## config.mk

```make
export PLATFORM = ihp-sg13g2
export DESIGN_NAME = photon_window_counter
export DESIGN_NICKNAME = d
export VERILOG_FILES = /design/src/rtl/spc_pkg.sv /design/src/rtl/spc_sync_fifo.sv /design/src/rtl/photon_window_counter.sv
export SDC_FILE = /design/constraint.sdc
export NUM_CORES = 1
export LEC_CHECK = 0
export BUFFER_PORTS_ARGS = -buffer_cell sg13g2_buf_4
export CORE_MARGIN = 20
export CORE_UTILIZATION = 58
export CTS_BUF_LIST = sg13g2_buf_4
export DETAILED_ROUTE_END_ITERATION = 10
export GPL_TIMING_DRIVEN = 0
export PLACE_DENSITY = 0.75
export SYNTH_ARGS = -nofsm -noshare
export SYNTH_HDL_FRONTEND = slang
export SYNTH_SLANG_ARGS = --single-unit
```

## constraint.sdc

```tcl
create_clock -name CLK -period 1.9 [get_ports CLK]
set_clock_uncertainty 0.2 [all_clocks]
set_input_delay 0.285 -clock CLK [delete_from_list [all_inputs] [get_ports CLK]]
set_output_delay 0.285 -clock CLK [all_outputs]
set_load 0.02 [all_outputs]
```

## src/rtl/spc_pkg.sv

```systemverilog
// Shared definitions for the single-pixel counter path and the SPI readout block.
//   - default photon-count width and result FIFO depth
//   - window FSM state encoding
package spc_pkg;

  localparam int SPC_CNT_W      = 16;
  localparam int SPC_FIFO_DEPTH = 8;

  typedef enum logic [1:0] {
    ST_IDLE   = 2'd0,
    ST_COUNT  = 2'd1,
    ST_COMMIT = 2'd2
  } spc_state_e;

endpackage

```

## src/rtl/spc_sync_fifo.sv

```systemverilog
// Synchronous first-word-fall-through FIFO with registered outputs.
// Ports:
//   clk, rst  : clock, synchronous active-high reset
//   push, din : write request and data; refused (drop=1) when full with no same-cycle pop
//   ready     : consumer accept; a pop happens when valid & ready
//   dout      : head word, registered; holds its last value while empty
//   valid     : FIFO non-empty
//   level     : number of stored words
//   drop      : combinational, a push was refused this cycle
module spc_sync_fifo
  import spc_pkg::*;
#(
  parameter int WIDTH = SPC_CNT_W,
  parameter int DEPTH = SPC_FIFO_DEPTH
) (
  input  logic                     clk,
  input  logic                     rst,
  input  logic                     push,
  input  logic [WIDTH-1:0]         din,
  input  logic                     ready,
  output logic [WIDTH-1:0]         dout,
  output logic                     valid,
  output logic [$clog2(DEPTH):0]   level,
  output logic                     drop
);

  localparam int PW = $clog2(DEPTH);
  localparam int LW = PW + 1;

  logic [WIDTH-1:0] mem [DEPTH];
  logic [PW-1:0]    wr_ptr, rd_ptr, rd_ptr_inc;
  logic [LW-1:0]    count, count_nxt;
  logic [WIDTH-1:0] dout_q, dout_nxt;
  logic             valid_q;
  logic             pop, full, push_ok;

  assign pop        = valid_q & ready;
  assign full       = (count == LW'(DEPTH));
  // A pop in the same cycle frees the slot, so a full FIFO can still accept.
  assign push_ok    = push & (~full | pop);
  assign drop       = push & full & ~pop;
  assign rd_ptr_inc = rd_ptr + PW'(1);

  always_comb begin
    count_nxt = count;
    if (push_ok && !pop) begin
      count_nxt = count + LW'(1);
    end else if (pop && !push_ok) begin
      count_nxt = count - LW'(1);
    end
  end

  // dout is a register, so the next head is selected ahead of time.
  always_comb begin
    dout_nxt = dout_q;
    if (pop) begin
      if (count > LW'(1)) begin
        dout_nxt = mem[rd_ptr_inc];
      end else if (push_ok) begin
        dout_nxt = din;
      end
    end else if ((count == '0) && push_ok) begin
      dout_nxt = din;
    end
  end

  always_ff @(posedge clk) begin
    if (push_ok) begin
      mem[wr_ptr] <= din;
    end
  end

  always_ff @(posedge clk) begin
    if (rst) begin
      wr_ptr  <= '0;
      rd_ptr  <= '0;
      count   <= '0;
      dout_q  <= '0;
      valid_q <= 1'b0;
    end else begin
      if (push_ok) wr_ptr <= wr_ptr + PW'(1);
      if (pop)     rd_ptr <= rd_ptr_inc;
      count   <= count_nxt;
      dout_q  <= dout_nxt;
      valid_q <= (count_nxt != '0);
    end
  end

  assign dout  = dout_q;
  assign valid = valid_q;
  assign level = count;

endmodule

```

## src/rtl/photon_window_counter.sv

```systemverilog
// Counts SPAD photon pulses while START_COUNT is high and commits each window
// total (one per DMD pattern) into a result FIFO drained over valid/ready.
// Ports:
//   CLK, RST     : clock, synchronous active-high reset
//   START_COUNT  : counting gate from the controller (CLK domain)
//   PHOTON_IN    : asynchronous SPAD pulse
//   CLEAR_FLAGS  : clears OVERFLOW and DROPPED
//   DATA_OUT     : head-of-FIFO window count
//   DATA_VALID   : FIFO non-empty
//   DATA_READY   : consumer accept
//   FIFO_LEVEL   : stored word count
//   BUSY         : window open or being committed
//   OVERFLOW     : sticky, a window count saturated
//   DROPPED      : sticky, a window total was lost to a full FIFO
//
// state     | meaning
// ST_IDLE   | gate closed, accumulator held at 0
// ST_COUNT  | gate open, counting photon edges
// ST_COMMIT | single cycle, window total pushed into the FIFO
module photon_window_counter
  import spc_pkg::*;
#(
  parameter int CNT_W       = SPC_CNT_W,
  parameter int FIFO_DEPTH  = SPC_FIFO_DEPTH,
  parameter int SYNC_STAGES = 3
) (
  input  logic                          CLK,
  input  logic                          RST,
  input  logic                          START_COUNT,
  input  logic                          PHOTON_IN,
  input  logic                          CLEAR_FLAGS,
  output logic [CNT_W-1:0]              DATA_OUT,
  output logic                          DATA_VALID,
  input  logic                          DATA_READY,
  output logic [$clog2(FIFO_DEPTH):0]   FIFO_LEVEL,
  output logic                          BUSY,
  output logic                          OVERFLOW,
  output logic                          DROPPED
);

  localparam logic [CNT_W-1:0] ACC_MAX = '1;

  logic [SYNC_STAGES-1:0] sync_q;
  logic                   sync_prev;
  logic                   ph_edge;
  spc_state_e             state, state_nxt;
  logic [CNT_W-1:0]       acc, acc_nxt;
  logic                   push, ovf_set, fifo_drop;
  logic                   busy_q, ovf_q, drop_q;

  always_ff @(posedge CLK) begin
    if (RST) begin
      sync_q    <= '0;
      sync_prev <= 1'b0;
      ph_edge   <= 1'b0;
    end else begin
      sync_q    <= {sync_q[SYNC_STAGES-2:0], PHOTON_IN};
      sync_prev <= sync_q[SYNC_STAGES-1];
      ph_edge   <= sync_q[SYNC_STAGES-1] & ~sync_prev;
    end
  end

  always_comb begin
    state_nxt = state;
    acc_nxt   = acc;
    push      = 1'b0;
    ovf_set   = 1'b0;
    case (state)
      ST_IDLE: begin
        acc_nxt = '0;
        if (START_COUNT) state_nxt = ST_COUNT;
      end
      ST_COUNT: begin
        // The edge in the gate-closing cycle still belongs to this window.
        if (ph_edge) begin
          if (acc == ACC_MAX) ovf_set = 1'b1;
          else                acc_nxt = acc + CNT_W'(1);
        end
        if (!START_COUNT) state_nxt = ST_COMMIT;
      end
      ST_COMMIT: begin
        push      = 1'b1;
        state_nxt = ST_IDLE;
      end
      default: begin
        state_nxt = ST_IDLE;
        acc_nxt   = '0;
      end
    endcase
  end

  always_ff @(posedge CLK) begin
    if (RST) begin
      state  <= ST_IDLE;
      acc    <= '0;
      busy_q <= 1'b0;
      ovf_q  <= 1'b0;
      drop_q <= 1'b0;
    end else begin
      state  <= state_nxt;
      acc    <= acc_nxt;
      busy_q <= (state_nxt != ST_IDLE);
      // Set events take priority over a coincident clear.
      if (ovf_set)          ovf_q <= 1'b1;
      else if (CLEAR_FLAGS) ovf_q <= 1'b0;
      if (fifo_drop)        drop_q <= 1'b1;
      else if (CLEAR_FLAGS) drop_q <= 1'b0;
    end
  end

  spc_sync_fifo #(
    .WIDTH (CNT_W),
    .DEPTH (FIFO_DEPTH)
  ) u_fifo (
    .clk   (CLK),
    .rst   (RST),
    .push  (push),
    .din   (acc),
    .ready (DATA_READY),
    .dout  (DATA_OUT),
    .valid (DATA_VALID),
    .level (FIFO_LEVEL),
    .drop  (fifo_drop)
  );

  assign BUSY     = busy_q;
  assign OVERFLOW = ovf_q;
  assign DROPPED  = drop_q;

endmodule
```

; After elaboration in Yosys (flattened, before gate mapping)
; Memories as Yosys holds them, arrays and structs flattened.
; Cells that the tools add are included.
; Widths: inputs -> output; s select.
[totals]
regBits = 53
ramBits = 128
in_bits = 6
output_inout_bits = 24
wordCells = 72
n_memories = 1
[mem_list]
columns = name, words, width, rd, rd_ports_with_merged_regs, write_ports, line_no
row1 = u_fifo.mem, 8, 16, 1, 0, 1, spc_sync_fifo.sv:30  ; logic [WIDTH-1:0] mem [DEPTH];
[classes]
add_sub_neg = 5
n_lt_le_gt_ge = 1
eq_ne = 7
mux = 21
bitwise_logic = 10
reduce_logical = 14
[ops]
columns = cell, n
row1 = $mux 16, 6
row2 = $pmux 16 s2, 1
row3 = $add 16x1->16 const B, 1
row4 = $eq 16x16->1 const B, 1
row5 = $mux 1, 9
row6 = $mux 4, 2
row7 = $reduce_bool 2->1, 4
row8 = $add 3x1->3 const B, 2
row9 = $and 1x1->1, 5
row10 = $add 4x1->4 const B, 1
row11 = $eq 4x4->1 const B, 1
row12 = $gt 4x1->1 const B, 1
row13 = $logic_not 4->1, 1
row14 = $mux 2, 2
row15 = $ne 2x2->1 const B, 2
row16 = $not 1->1, 4
row17 = $pmux 2 s2, 1
row18 = $reduce_bool 4->1, 1
row19 = $sub 4x1->4 const B, 1
row20 = $logic_and 1x1->1, 3
row21 = $ne 3x3->1 const B, 1
row22 = $reduce_and 3->1, 1
row23 = $eq 2x1->1 const B, 1
row24 = $eq 2x2->1 const B, 1
row25 = 4 further kinds, 5

; Logic depth before layout (Yosys ltp)
; Gate-level depths: netlist of the first run.
[depth]
word_depth = 9
ltp_mapped = 8
mapped_depth_nobuf = 5

; Hierarchy
; From an unflattened synthesis of the first run, not the netlist that was laid out.
[hier_totals]
cells_unflattened = 739
area_unflattened_um2 = 15969.5
[by_module_without_submodules]
columns = mod, n_inst, cells_per_inst, area_per_inst_um2, seq_area_each_um2
row1 = spc_sync_fifo, 1, 586, 13469.4, 7593.3
row2 = photon_window_counter, 1, 153, 2500.1, 1273.7

; Least setup slack after synthesis of the first run
; No wires, ideal clock.
[synth_timing]
path_type = reg-to-reg
from = register u_fifo.count[2], in the netlist u_fifo.level[2]
to = memory u_fifo.mem[5][12] (netlist bit)
setup_ns = 0.122
arrival_time_ns = 1.080
t_required_ns = 1.578
setup_slack_ns = 0.498
stages_incl_launch_ff = 8
n_path_buf = 2
path_cell_list = dfrbpq_1 -> nor2_2 -> nand4_1 -> and3_1 -> nand3_1 -> buf_8 -> buf_8 -> mux2_1
[synth_via]
elab_chain_len = 6
[synth_rtl]
columns = item, line_no
row1 = "start, declared", spc_sync_fifo.sv:32  ; logic [LW-1:0] count, count_nxt;
row2 = "start signal, assigned", spc_sync_fifo.sv:83  ; count <= count_nxt;
row3 = $eq 4x4->1, spc_sync_fifo.sv:38  ; assign full = (count == LW'(DEPTH));
row4 = $not 1->1, spc_sync_fifo.sv:40  ; assign push_ok = push & (~full | pop);
row5 = $or 1x1->1, spc_sync_fifo.sv:40
row6 = $and 1x1->1, spc_sync_fifo.sv:40
row7 = $mux 1, spc_sync_fifo.sv:68  ; if (push_ok) begin
row8 = $mux 1 (not written as such), spc_sync_fifo.sv:69  ; mem[wr_ptr] <= din;
row9 = "end, declared", spc_sync_fifo.sv:30
; No other way between the ends.

; Worst setup path in the final report of the first run
[layout_timing]
from = register u_fifo.rd_ptr[1]
to = register u_fifo.dout_q[14], in the netlist u_fifo.dout[14]
[layout_via]
elab_chain_len = 4
[layout_rtl]
columns = item, line_no
row1 = "start, declared", spc_sync_fifo.sv:31  ; logic [PW-1:0] wr_ptr, rd_ptr, rd_ptr_inc;
row2 = "start signal, assigned", spc_sync_fifo.sv:82  ; if (pop) rd_ptr <= rd_ptr_inc;
row3 = $add 3x1->3, spc_sync_fifo.sv:42  ; assign rd_ptr_inc = rd_ptr + PW'(1);
row4 = $mem_v2 8x16, -
row5 = $mux 16, spc_sync_fifo.sv:57  ; if (count > LW'(1)) begin
row6 = $mux 16, spc_sync_fifo.sv:56  ; if (pop) begin
row7 = "end signal, assigned", spc_sync_fifo.sv:84  ; dout_q <= dout_nxt;
row8 = "end, declared", spc_sync_fifo.sv:33  ; logic [WIDTH-1:0] dout_q, dout_nxt;
; No other way between the ends.
; A chain may end at the register's enable or synchronous reset.

==> results of run 1 <==
repair_timing:
action / CTS / global route
setup buffers: 3 / 0
gates resized for setup: 14 / 11
hold buffers: 3 / 0
endpoints found under the setup margin: 68 / 59
hold endpoints to repair: 6 / 0
pin swaps: 1 / 0
worst max-delay path: cells and delay by family, from the launching register on:
| family | cells | cell delay, ns |
|---|---|---|
| flip-flops | 1 | 0.19 |
| buffers and inverters | 5 | 0.72 |
| AND/OR/NAND/NOR | 1 | 0.09 |
| multiplexers | 2 | 0.45 |
| AO/OA/AOI/OAI | 1 | 0.08 |
registers in the layout, summed over array words and instances, names as in the netlist, 2 cells and up:
register,count
u_fifo.rd_ptr,3
state,2
acc,16
u_fifo.mem,128
u_fifo.dout,16
sync_q,3
u_fifo.level,4
u_fifo.wr_ptr,3
synth_stat cells:
library cell,number,area share
nor2b_1,13,0.0073
a221oi_1,6,0.0054
nand4_1,8,0.0054
nor3_2,4,0.0041
or2_1,7,0.0039
or3_1,3,0.0024
xnor2_1,2,0.0018
dfrbpq_1,181,0.55
buf_1,32,0.014
mux4_1,27,0.064
nor4_1,8,0.0054
nand2_2,1,0.00068
inv_1,18,0.0061
and2_1,7,0.0039
nand3b_1,3,0.0024
mux2_2,12,0.015
buf_4,7,0.0063
tiehi,1,0.00045
nand2_1,23,0.010
nor2_2,1,0.00068
o21ai_1,33,0.019
or2_2,1,0.00068
buf_2,14,0.0079
a21o_1,16,0.013
nand2b_1,13,0.0073
nor2b_2,3,0.0024
xor2_1,3,0.0027
buf_8,12,0.018
a21oi_1,26,0.015
nor3_1,9,0.0051
nor2_1,26,0.012
buf_16,6,0.017
nand3_1,18,0.010
mux2_1,134,0.15
a22oi_1,12,0.0081
and3_1,3,0.0024
metal layers:
layer | wire length [um] | up-vias | track usage
Metal3 | 13700 | 212 | 0.157
Metal2 | 15500 | 2903 | 0.245
Metal4 | 1780 | 5 | 0.00810
Metal5 | 45 | - | 0
Metal1 | - | 3091 | -
stage by stage:
| step | cells | power, mW | setup TNS, ns |
|---|---|---|---|
| after floorplan | 873 | 6.15 | 0 |
| after global placement | 901 | 6.43 | 0 |
| after detailed placement | 950 | 6.52 | -14.40 |
| after CTS | 1016 | 8.37 | 0 |
| after global routing | 1016 | 8.65 | 0 |
| final | 1016 | 8.39 | 0 |
cell type report:
class,instances,share of cell area
buffer,71,0.0532
clock buffer,49,0.0372
multi-input combinational,422,0.321
timing repair buffer,83,0.0475
inverter,18,0.00513
tie,181,0.0688
sequential,181,0.464
clock inverter,11,0.00314
placed cells by master, fill, tap and decap left out, types with 2 or more instances in the layout:
cell / n
or2_1: 7
tiehi: 181
buf_1: 66
nor2_1: 25
nor3_1: 9
nand2_1: 23
nor2b_2: 4
nand4_1: 8
mux2_2: 12
buf_16: 6
o21ai_1: 33
nand3_1: 18
buf_8: 13
and3_1: 3
mux4_1: 27
mux2_1: 134
dfrbpq_1: 181
xnor2_1: 2
a22oi_1: 12
buf_2: 26
nor2_2: 2
nor3_2: 4
nor4_1: 8
dlygate4sd3_1: 3
a221oi_1: 6
nand2b_1: 13
nor2b_1: 12
xor2_1: 3
or3_1: 3
inv_1: 29
buf_4: 89
and2_1: 7
a21oi_1: 26
a21o_1: 16
nand3b_1: 3
worst max-delay path by stage:
stage | start | endpoint | slack (ns) | cells after the start
3_5_place_dp | u_fifo.rd_ptr[0] | u_fifo.dout[1] | -0.63 | 10
3_3_place_gp | DATA_READY | u_fifo.dout[5] | 0.20 | 8
4_1_cts | u_fifo.level[0] | u_fifo.mem[4][5] | 0.006 | 10
2_1_floorplan | u_fifo.level[2] | u_fifo.mem[5][12] | 0.50 | 7
5_1_grt | u_fifo.rd_ptr[1] | u_fifo.dout[14] | 0.003 | 9
6_report | u_fifo.rd_ptr[1] | u_fifo.dout[14] | 0.06 | 9
where the power goes:
group          internal, mW  switching, mW
sequential             5.29         0.0588
clock                 0.961          0.934
combinational         0.592          0.552
kinds of logic (layout without fill, tap and decap cells):
group / Yosys count / count (layout)
buffers and inverters: 89 / 232
other: 1 / 181
xor gates and xnor gates: 5 / 5
muxes: 173 / 173
DFF: 181 / 181
AOI/OAI and AO/OA: 93 / 93
and+or+nand+nor: 151 / 151
==> impl_metrics.csv, run 1 <==
group,metric,value,unit
outcome,status,"finished with violations",
outcome,violations,"fanout limit",
synth,yosys.area_share.simple,0.0862,
die,rows,43,
power,power-per-cell-area,439,nW/um^2
routing,wl,31.0,mm
worst_setup_path,crit_path_max_incr_delay,0.27,ns
min_path,whs_path_depth,1,
synth,ys_warn_count,1,
routing,ant_nets,0,
routing,via_per_inst,6.11,
finish,fillerInstances,1139,
clock_network,cts_max_level,5,
min_path,holdCritPathClass,"reg2reg",
placed_design,hpwl,23.7,mm
synth,ys_seq_area_frac,0.551,
worst_setup_path,crit_chain,"buf_4 -> buf_4 -> buf_4 -> buf_4 -> buf_4 -> mux4_1 -> mux2_1 -> nor2_1 -> o21ai_1",
synth,synth_seq_cells,181,
flow_run,maxCapViolCount,0,
synth,synthCells,693,
grt,grt_max_degree,17,
worst_setup_path,crit_fanout,8,
grt,antenna_found_initial,0,
worst_setup_path,timing.rr.start,"u_fifo.rd_ptr[1]",
placed_design,io_buffers,28,
die,top_level_ports,30,
power,vdd_drop_max,6530,uV
synth,synth_comb_area_leader,"multiplexers",
die,die_area,42700,um^2
synth,yosys.area_share.xor_xnor,0.00451,
synth,synth-compound-area-share,0.0593,
grt,grt_pass1_wl,47.4,mm
clock_network,clock-root-buffer,"buf_4",
clock_network,cts.path.max_buffers,3,
die,die_x,207,um
worst_setup_path,end_kind,"flip-flop",
placed_design,dp_slack,-0.627,ns
finish,regArea,8870,um^2
grt,track_usage,0.0999,
synth,ys_types,36,
worst_setup_path,timing.critical_path.mode_cell,"buf_4",
clock_network,numCtsBuffers,49,
min_path,whs_endpoint,"ph_edge",
worst_setup_path,crit_path_start_kind,"flip-flop",
finish,final_util,0.707,
clock_network,cts_sinks,181,
clock_network,insertion_delay,0.40,ns
finish,n_antenna_cell,0,
worst_setup_path,critical_path_class,"reg2reg",
finish,nNetsFinal,1013,
synth,avgSynthCellArea,23.2,um^2
grt,grt_pass1_vias,6486,
clock_network,tritoncts,"done",
placed_design,placed_area,18200,um^2
synth,synthMuxAreaShare,0.230,
sta,drv_slew,0,
sta,finalSetupViolations,0,
die,core,27000,um^2
worst_setup_path,worstPathRequired,1.98,ns
placed_design,place_congestion,0.465,
sta,drv_fanout,1,
synth,syn-cell-area,16100,um^2
die,die_y,207,um
worst_setup_path,reg2regPathDepth,9,
worst_setup_path,arrival,1.91,ns
sta,max_freq,0.545,GHz
sta,hold_viol,0,
worst_setup_path,r2r_end,"u_fifo.dout[14]",
finish,fin_area,19100,um^2
worst_setup_path,r2r_slack,0.06,ns
min_path,hold_path.startpoint,"sync_prev",
finish,syn2layout_area_growth,18.6,%
clock_network,clk_pin_slew_worst_paths,0.05,ns
worst_setup_path,cp_slowest_cell,"mux4_1",
sta,rsz0062_at_grt,"no",
sta,slew_headroom,0.878,
power,p_leak,620,nW
grt,grt-ovfl-total,0,
sta,whs,0.0351,ns
finish,drive_gt1_frac,0.156,
routing,vias,6211,
routing,drt_pass1_iterations,4,
sta,layout_setup_ws,0.0650,ns
sta,finalCriticalPeriod,1.84,ns
routing,drc,0,
sta,min_period_over_period,0.966,
sta,worstMarginPinSlew,0.307,ns
routing,drt_iter0_drc,330,
finish,multi_input_area,6120,um^2
die,start_util,0.597,
die,nWellTaps,0,
routing,wl_per_cell,30.5,um
Power figures use the tool's default switching activity.
==> run 2, diff against run 1 <==
- SYNTH_HIERARCHICAL: not set -> 1
==> run 2 against run 1 <==
Against the previous run: the run still ends with fanout limit unresolved; critical path depth is 4 higher; combinational power grew 25%; largest cell class unchanged; wire length up 9.4%; register-to-register slack about the same; area after synthesis fell by 0.83%; sequential cell count stayed put; clock power hardly changed; power rose by 5.4%; via count is 10% higher; maximum frequency fell by 0.56%; critical path type unchanged; largest power group unchanged.
==> impl_metrics.csv, run 2 <==
group,metric,value,unit
routing,via_per_inst,6.29,
die,die_area,42400,um^2
worst_setup_path,crit_fanout,8,
flow_run,maxCapViolCount,0,
power,p_total,8.84,mW
worst_setup_path,crit_chain,"nand2b_1 -> buf_2 -> buf_8 -> inv_4 -> buf_8 -> buf_8 -> inv_4 -> nor2_1 -> nand3_1 -> buf_4 -> buf_8 -> buf_4 -> mux2_1",
die,nWellTaps,0,
synth,synth-main-ff-cell,"dfrbpq_1",
power,p_leak,592,nW
placed_design,place_congestion,0.475,
sta,max_freq,0.542,GHz
finish,n_antenna_cell,0,
finish,fillerInstances,1165,
routing,ant_nets,0,
finish,final_common_cell,"tiehi",
finish,regMostFlops,"u_fifo/mem",
worst_setup_path,cp.buffers_inverters,9,
clock_network,numCtsBuffers,49,
clock_network,clock-root-buffer,"buf_4",
finish,largest_reg_flops,128,
worst_setup_path,critPathTopFamily,"buffers and inverters",
worst_setup_path,cp_slowest_cell,"dfrbpq_2",
synth,ys_seq_area_frac,0.555,
die,die_x,206,um
clock_network,insertion_delay,0.40,ns
routing,dr_wl_metal3,15.1,mm
synth,netlist_top_cells_area,"dfrbpq_1 (56%), mux2_1 (18%), a221oi_1 (2.7%)",
sta,drv_fanout,1,
synth,avgSynthCellArea,21.6,um^2
finish,nNetsFinal,1083,
sta,whs,0.0345,ns
routing,vias,6829,
grt,grt_pass1_wl,51.3,mm
placed_design,hpwl,25.2,mm
sta,hold_viol,0,
finish,syn2layout_area_growth,21.2,%
clock_network,cts.path.max_buffers,3,
sta,worstMarginPinSlew,0.410,ns
worst_setup_path,critPathLaunch,"state[0]",
synth,synthCells,739,
die,die_y,206,um
routing,wl_metal2,16.8,mm
sta,slew_headroom,0.837,
power,vdd_drop_max,12900,uV
routing,drt_iter0_drc,539,
grt,grt-ovfl-total,0,
synth,ys_warn_count,4,
sta,layout_setup_ws,0.0546,ns
synth,syn-cell-area,16000,um^2
placed_design,io_buffers,28,
synth,synth.most_common_cell,"dfrbpq_1",
synth,synth_area_leader_cell,"dfrbpq_1",
grt,grt_pass1_vias,6933,
worst_setup_path,timing.critical_path.mode_cell,"buf_8",
power,power-per-cell-area,457,nW/um^2
die,rows,43,
worst_setup_path,crit_path_max_incr_delay,0.20,ns
clock_network,cts_sinks,181,
worst_setup_path,crit_path_start_kind,"flip-flop",
finish,final_cell_mix,"tiehi (181), dfrbpq_1 (179), mux2_1 (155)",
grt,grt_max_degree,17,
worst_setup_path,worstPathRequired,1.98,ns
min_path,hold_path.startpoint,"sync_prev",
outcome,violations,"fanout limit",
worst_setup_path,critical_path_class,"reg2reg",
synth,ys_types,36,
sta,drv_slew,0,
routing,wl_metal4,1.96,mm
routing,wl_per_cell,31.3,um
clock_network,cts_max_level,5,
worst_setup_path,arrival,1.93,ns
grt,track_usage,0.109,
routing,routed.top_layer,"Metal5",
synth,synth_top_area_frac,0.555,
worst_setup_path,end_kind,"flip-flop",
routing,drc,0,
die,core,26900,um^2
placed_design,dp_slack,-0.681,ns
routing,drt_pass1_iterations,5,
grt,antenna_found_initial,0,
routing,wl,33.9,mm
sta,finalCriticalPeriod,1.85,ns
clock_network,tritoncts,"done",
synth,synth_common_cells,"dfrbpq_1 (181), mux2_1 (155), a21oi_1 (41)",
sta,finalSetupTns,0,ns
finish,final_util,0.719,
die,start_util,0.593,
finish,drive_gt1_frac,0.140,
clock_network,clk_pin_slew_worst_paths,0.04,ns
sta,min_period_over_period,0.971,
worst_setup_path,timing.rr.start,"state[0]",
synth,synth_seq_cells,181,
outcome,status,"finished with violations",
die,top_level_ports,30,
min_path,holdCritPathClass,"reg2reg",
sta,finalSetupViolations,0,
==> run 2: area by class of cell <==
type | instances | area (um^2) | share of cell area
Timing Repair Buffer | 109 | 1200 | 0.0619
Sequential cell | 181 | 8870 | 0.458
Tie cell | 181 | 1310 | 0.0679
Buffer | 71 | 898 | 0.0464
Clock inverter | 11 | 59.9 | 0.00309
Inverter | 24 | 142 | 0.00731
Clock buffer | 49 | 711 | 0.0367
Multi-Input combinational cell | 460 | 6160 | 0.318
==> run 2: worst paths after layout <==
| path | to | slack [ns] | depth (start not counted) |
|---|---|---|---|
| max | u_fifo/mem[5][11] | 0.05 | 13 |
| min | ph_edge | 0.03 | 1 |
| max reg2reg | u_fifo/mem[5][11] | 0.05 | 13 |
| min reg2reg | ph_edge | 0.03 | 1 |
==> run 2: kinds of logic after synthesis <==
logic type / synth area share
flip-flops: 0.555
buffers and inverters: 0.0603
AND/OR/NAND/NOR: 0.0982
multiplexers: 0.195
AO/OA/AOI/OAI: 0.0820
other: 0.000909
XOR/XNOR: 0.00818
==> run 2: metal layers <==
metal   vias up  track usage
Metal5        -            0
Metal4       14      0.00361
Metal3      258        0.173
Metal2     3221        0.269
Metal1     3336            -
==> run 2: through the flow <==
stage               cells  area (um^2)
floorplan             918        17300
global placement      946        17700
detailed placement   1000        18100
CTS                  1068        19100
global route         1086        19400
finish               1086        19400
==> run 2: timing repair <==
action / CTS / global route
pin swaps: 2 / 7
setup buffers: 3 / 19
hold buffers: 5 / 0
hold endpoints to repair: 7 / 0
gates resized for setup: 42 / 18
setup endpoints to repair: 146 / 93
==> run 2: where the power goes <==
part	internal [mW]	total, mW	switching [mW]
Sequential	5.40	5.50	0.101
Clock	0.962	1.91	0.946
Combinational	0.647	1.43	0.779
Total	7.01	8.84	1.83
==> run 3, diff against run 2 <==
==> constraint.sdc (replaced) <==
create_clock -name CLK -period 1.9 [get_ports CLK]
set_clock_uncertainty 0.2 [all_clocks]
set_input_delay 0.095 -clock CLK [delete_from_list [all_inputs] [get_ports CLK]]
set_output_delay 0.095 -clock CLK [all_outputs]
set_load 0.02 [all_outputs]
==> run 3 against run 2 <==
Against the previous run: the flow still finishes with violations (fanout limit); first-iteration DRC count shrank 1.5%; core utilization grew 0.12 points; count of clock-buffer cells in the layout is the same; register-to-register slack is essentially flat; sequential cell count is the same; die area is the same; critical path type unchanged; worst hold slack lost 0.0012 ns; power grew 0.17%; non-clock buffer count grew 2.
==> impl_metrics.csv, run 3 (synthesis results as in run 2) <==
group,metric,value,unit
outcome,status,"finished with violations",
outcome,violations,"fanout limit",
sta,whs,0.0333,ns
power,power_frac_clock,0.216,
worst_setup_path,reg2regPathDepth,10,
clock_network,cts_sinks,181,
placed_design,place_congestion,0.475,
finish,n_antenna_cell,0,
die,nWellTaps,0,
power,vdd_drop_max,13200,uV
die,rows,43,
power,p_sw,1.84,mW
power,p_leak,592,nW
routing,drt_iter0_drc,531,
min_path,whs_endpoint,"ph_edge",
worst_setup_path,arrival,1.91,ns
sta,min_period_over_period,0.973,
sta,max_freq,0.541,GHz
power,p_total,8.85,mW
grt,grt_pass1_vias,6940,
die,die_area,42400,um^2
finish,nNetsFinal,1085,
finish,syn2layout_area_growth,21.4,%
worst_setup_path,crit_fanout,8,
finish,drive_gt1_frac,0.140,
min_path,holdCritPathClass,"reg2reg",
die,start_util,0.593,
sta,layout_setup_ws,0.0521,ns
sta,hold_viol,0,
placed_design,dp_slack,-0.681,ns
sta,finalCriticalPeriod,1.85,ns
routing,wl_per_cell,31.2,um
die,die_x,206,um
power,switching_share,0.208,
finish,fillerInstances,1161,
power,p_comb_frac,0.162,
worst_setup_path,crit_path_start_kind,"flip-flop",
min_path,whs_path_depth,1,
sta,finalSetupViolations,0,
worst_setup_path,timing.rr.start,"u_fifo/rd_ptr[1]",
sta,slew_headroom,0.847,
routing,vias,6763,
routing,via_per_inst,6.22,
routing,wl,33.9,mm
grt,track_usage,0.108,
die,top_level_ports,30,
routing,wl_metal4,1.89,mm
clock_network,cts.path.max_buffers,3,
routing,drc,0,
clock_network,clk_pin_slew_worst_paths,0.05,ns
placed_design,place_inst,1000,
min_path,hold_path.startpoint,"sync_prev",
finish,final_common_cell,"tiehi",
worst_setup_path,critical_path_class,"reg2reg",
worst_setup_path,crit_path_max_incr_delay,0.24,ns
power,internal_power,7.01,mW
power,pwr-share-seq,0.622,
grt,grt_max_degree,17,
placed_design,hpwl,25.2,mm
sta,drv_fanout,1,
clock_network,clock-root-buffer,"buf_4",
clock_network,cts_max_level,5,
clock_network,numCtsBuffers,49,
sta,worstMarginPinSlew,0.383,ns
routing,wl_metal2,16.8,mm
clock_network,tritoncts,"done",
placed_design,io_buffers,28,
worst_setup_path,end_kind,"flip-flop",
worst_setup_path,r2r_slack,0.05,ns
finish,final_cell_mix,"tiehi (181), dfrbpq_1 (179), mux2_1 (155)",
worst_setup_path,crit_chain,"buf_2 -> buf_8 -> buf_2 -> buf_2 -> buf_2 -> mux2_1 -> a22oi_1 -> a21oi_1 -> nor2b_1 -> nor4_1",
die,die_y,206,um
flow_run,maxCapViolCount,0,
grt,grt-ovfl-total,0,
grt,antenna_found_initial,0,
power,power-per-cell-area,457,nW/um^2
finish,largest_reg_flops,128,
sta,drv_slew,0,
die,core,26900,um^2
finish,fin_cells,1088,
worst_setup_path,timing.critical_path.mode_cell,"buf_2",
finish,multi_input_area,6160,um^2
worst_setup_path,worstPathRequired,1.97,ns
routing,dr_wl_metal3,15.2,mm
finish,regMostFlops,"u_fifo/mem",
grt,grt_pass1_wl,51.2,mm
finish,regArea,8870,um^2
routing,ant_nets,0,
worst_setup_path,cp_slowest_cell,"buf_2",
routing,drt_pass1_iterations,6,
worst_setup_path,r2r_end,"u_fifo/dout[4]",
clock_network,insertion_delay,0.41,ns
## run 3: changes by cell type in the layout (fill, tap and decap cells not counted), sizes merged
cell         change
dlygate4sd3      +2
## run 3: worst max path at each step
stage                     startpoint           endpoint  slack (ns)  cells past startpoint
detailed placement          state[0]    u_fifo/dout[12]       -0.68                     15
global placement            state[1]     u_fifo/dout[6]       -0.02                     10
finish              u_fifo/rd_ptr[1]     u_fifo/dout[4]        0.05                     10
CTS                         state[0]  u_fifo/mem[5][12]       0.006                     13
global route                state[0]  u_fifo/mem[5][12]       -0.04                     13
floorplan                   state[0]  u_fifo/mem[0][11]        0.35                      9
## run 3: timing repair
action	4_1_cts	5_1_grt
setup buffers	3	19
hold buffers	6	1
pin swaps	2	7
endpoints found under the hold margin	27	1
setup endpoints to repair	146	93
resized for setup	42	18
## run 3: power by group through the flow
stage	clock (mW)	combinational (mW)	sequential, mW
after floorplan	0	0.696	5.63
after global placement	0	1.22	5.56
after detailed placement	0	1.33	5.57
after CTS	1.93	1.39	5.50
after global routing	2.08	1.52	5.52
final	1.91	1.44	5.50
## run 3: layout make-up
cell class | count | area share
Buffer | 71 | 0.0463
Clock buffer | 49 | 0.0367
Clock inverter | 11 | 0.00309
Inverter | 24 | 0.00730
Multi-Input combinational cell | 460 | 0.318
Sequential cell | 181 | 0.458
Tie cell | 181 | 0.0678
Timing Repair Buffer | 111 | 0.0635
## run 3: critical path, delay by kind of cell (launching register included)
| family | cells | cell delay [ns] |
|---|---|---|
| buffers and inverters | 5 | 0.76 |
| flip-flops | 1 | 0.18 |
| multiplexers | 1 | 0.17 |
| AND/OR/NAND/NOR | 2 | 0.19 |
| AO/OA/AOI/OAI | 2 | 0.19 |
## run 3: layer usage
layer | track usage | up-vias | share of wire
Metal1 | - | 3338 | -
Metal2 | 0.269 | 3174 | 0.50
Metal3 | 0.172 | 246 | 0.45
Metal4 | 0.00361 | 5 | 0.056
Metal5 | 0 | - | 0.0012
## run 3: metrics by stage
| step | TNS, ns | area (um^2) | util |
|---|---|---|---|
| after floorplan | 0 | 17300 | - |
| after global placement | -0.0911 | 17700 | 0.657 |
| after detailed placement | -47.47 | 18100 | 0.671 |
| after CTS | 0 | 19100 | 0.711 |
| after global routing | -0.225 | 19400 | 0.720 |
| final | 0 | 19400 | 0.720 |
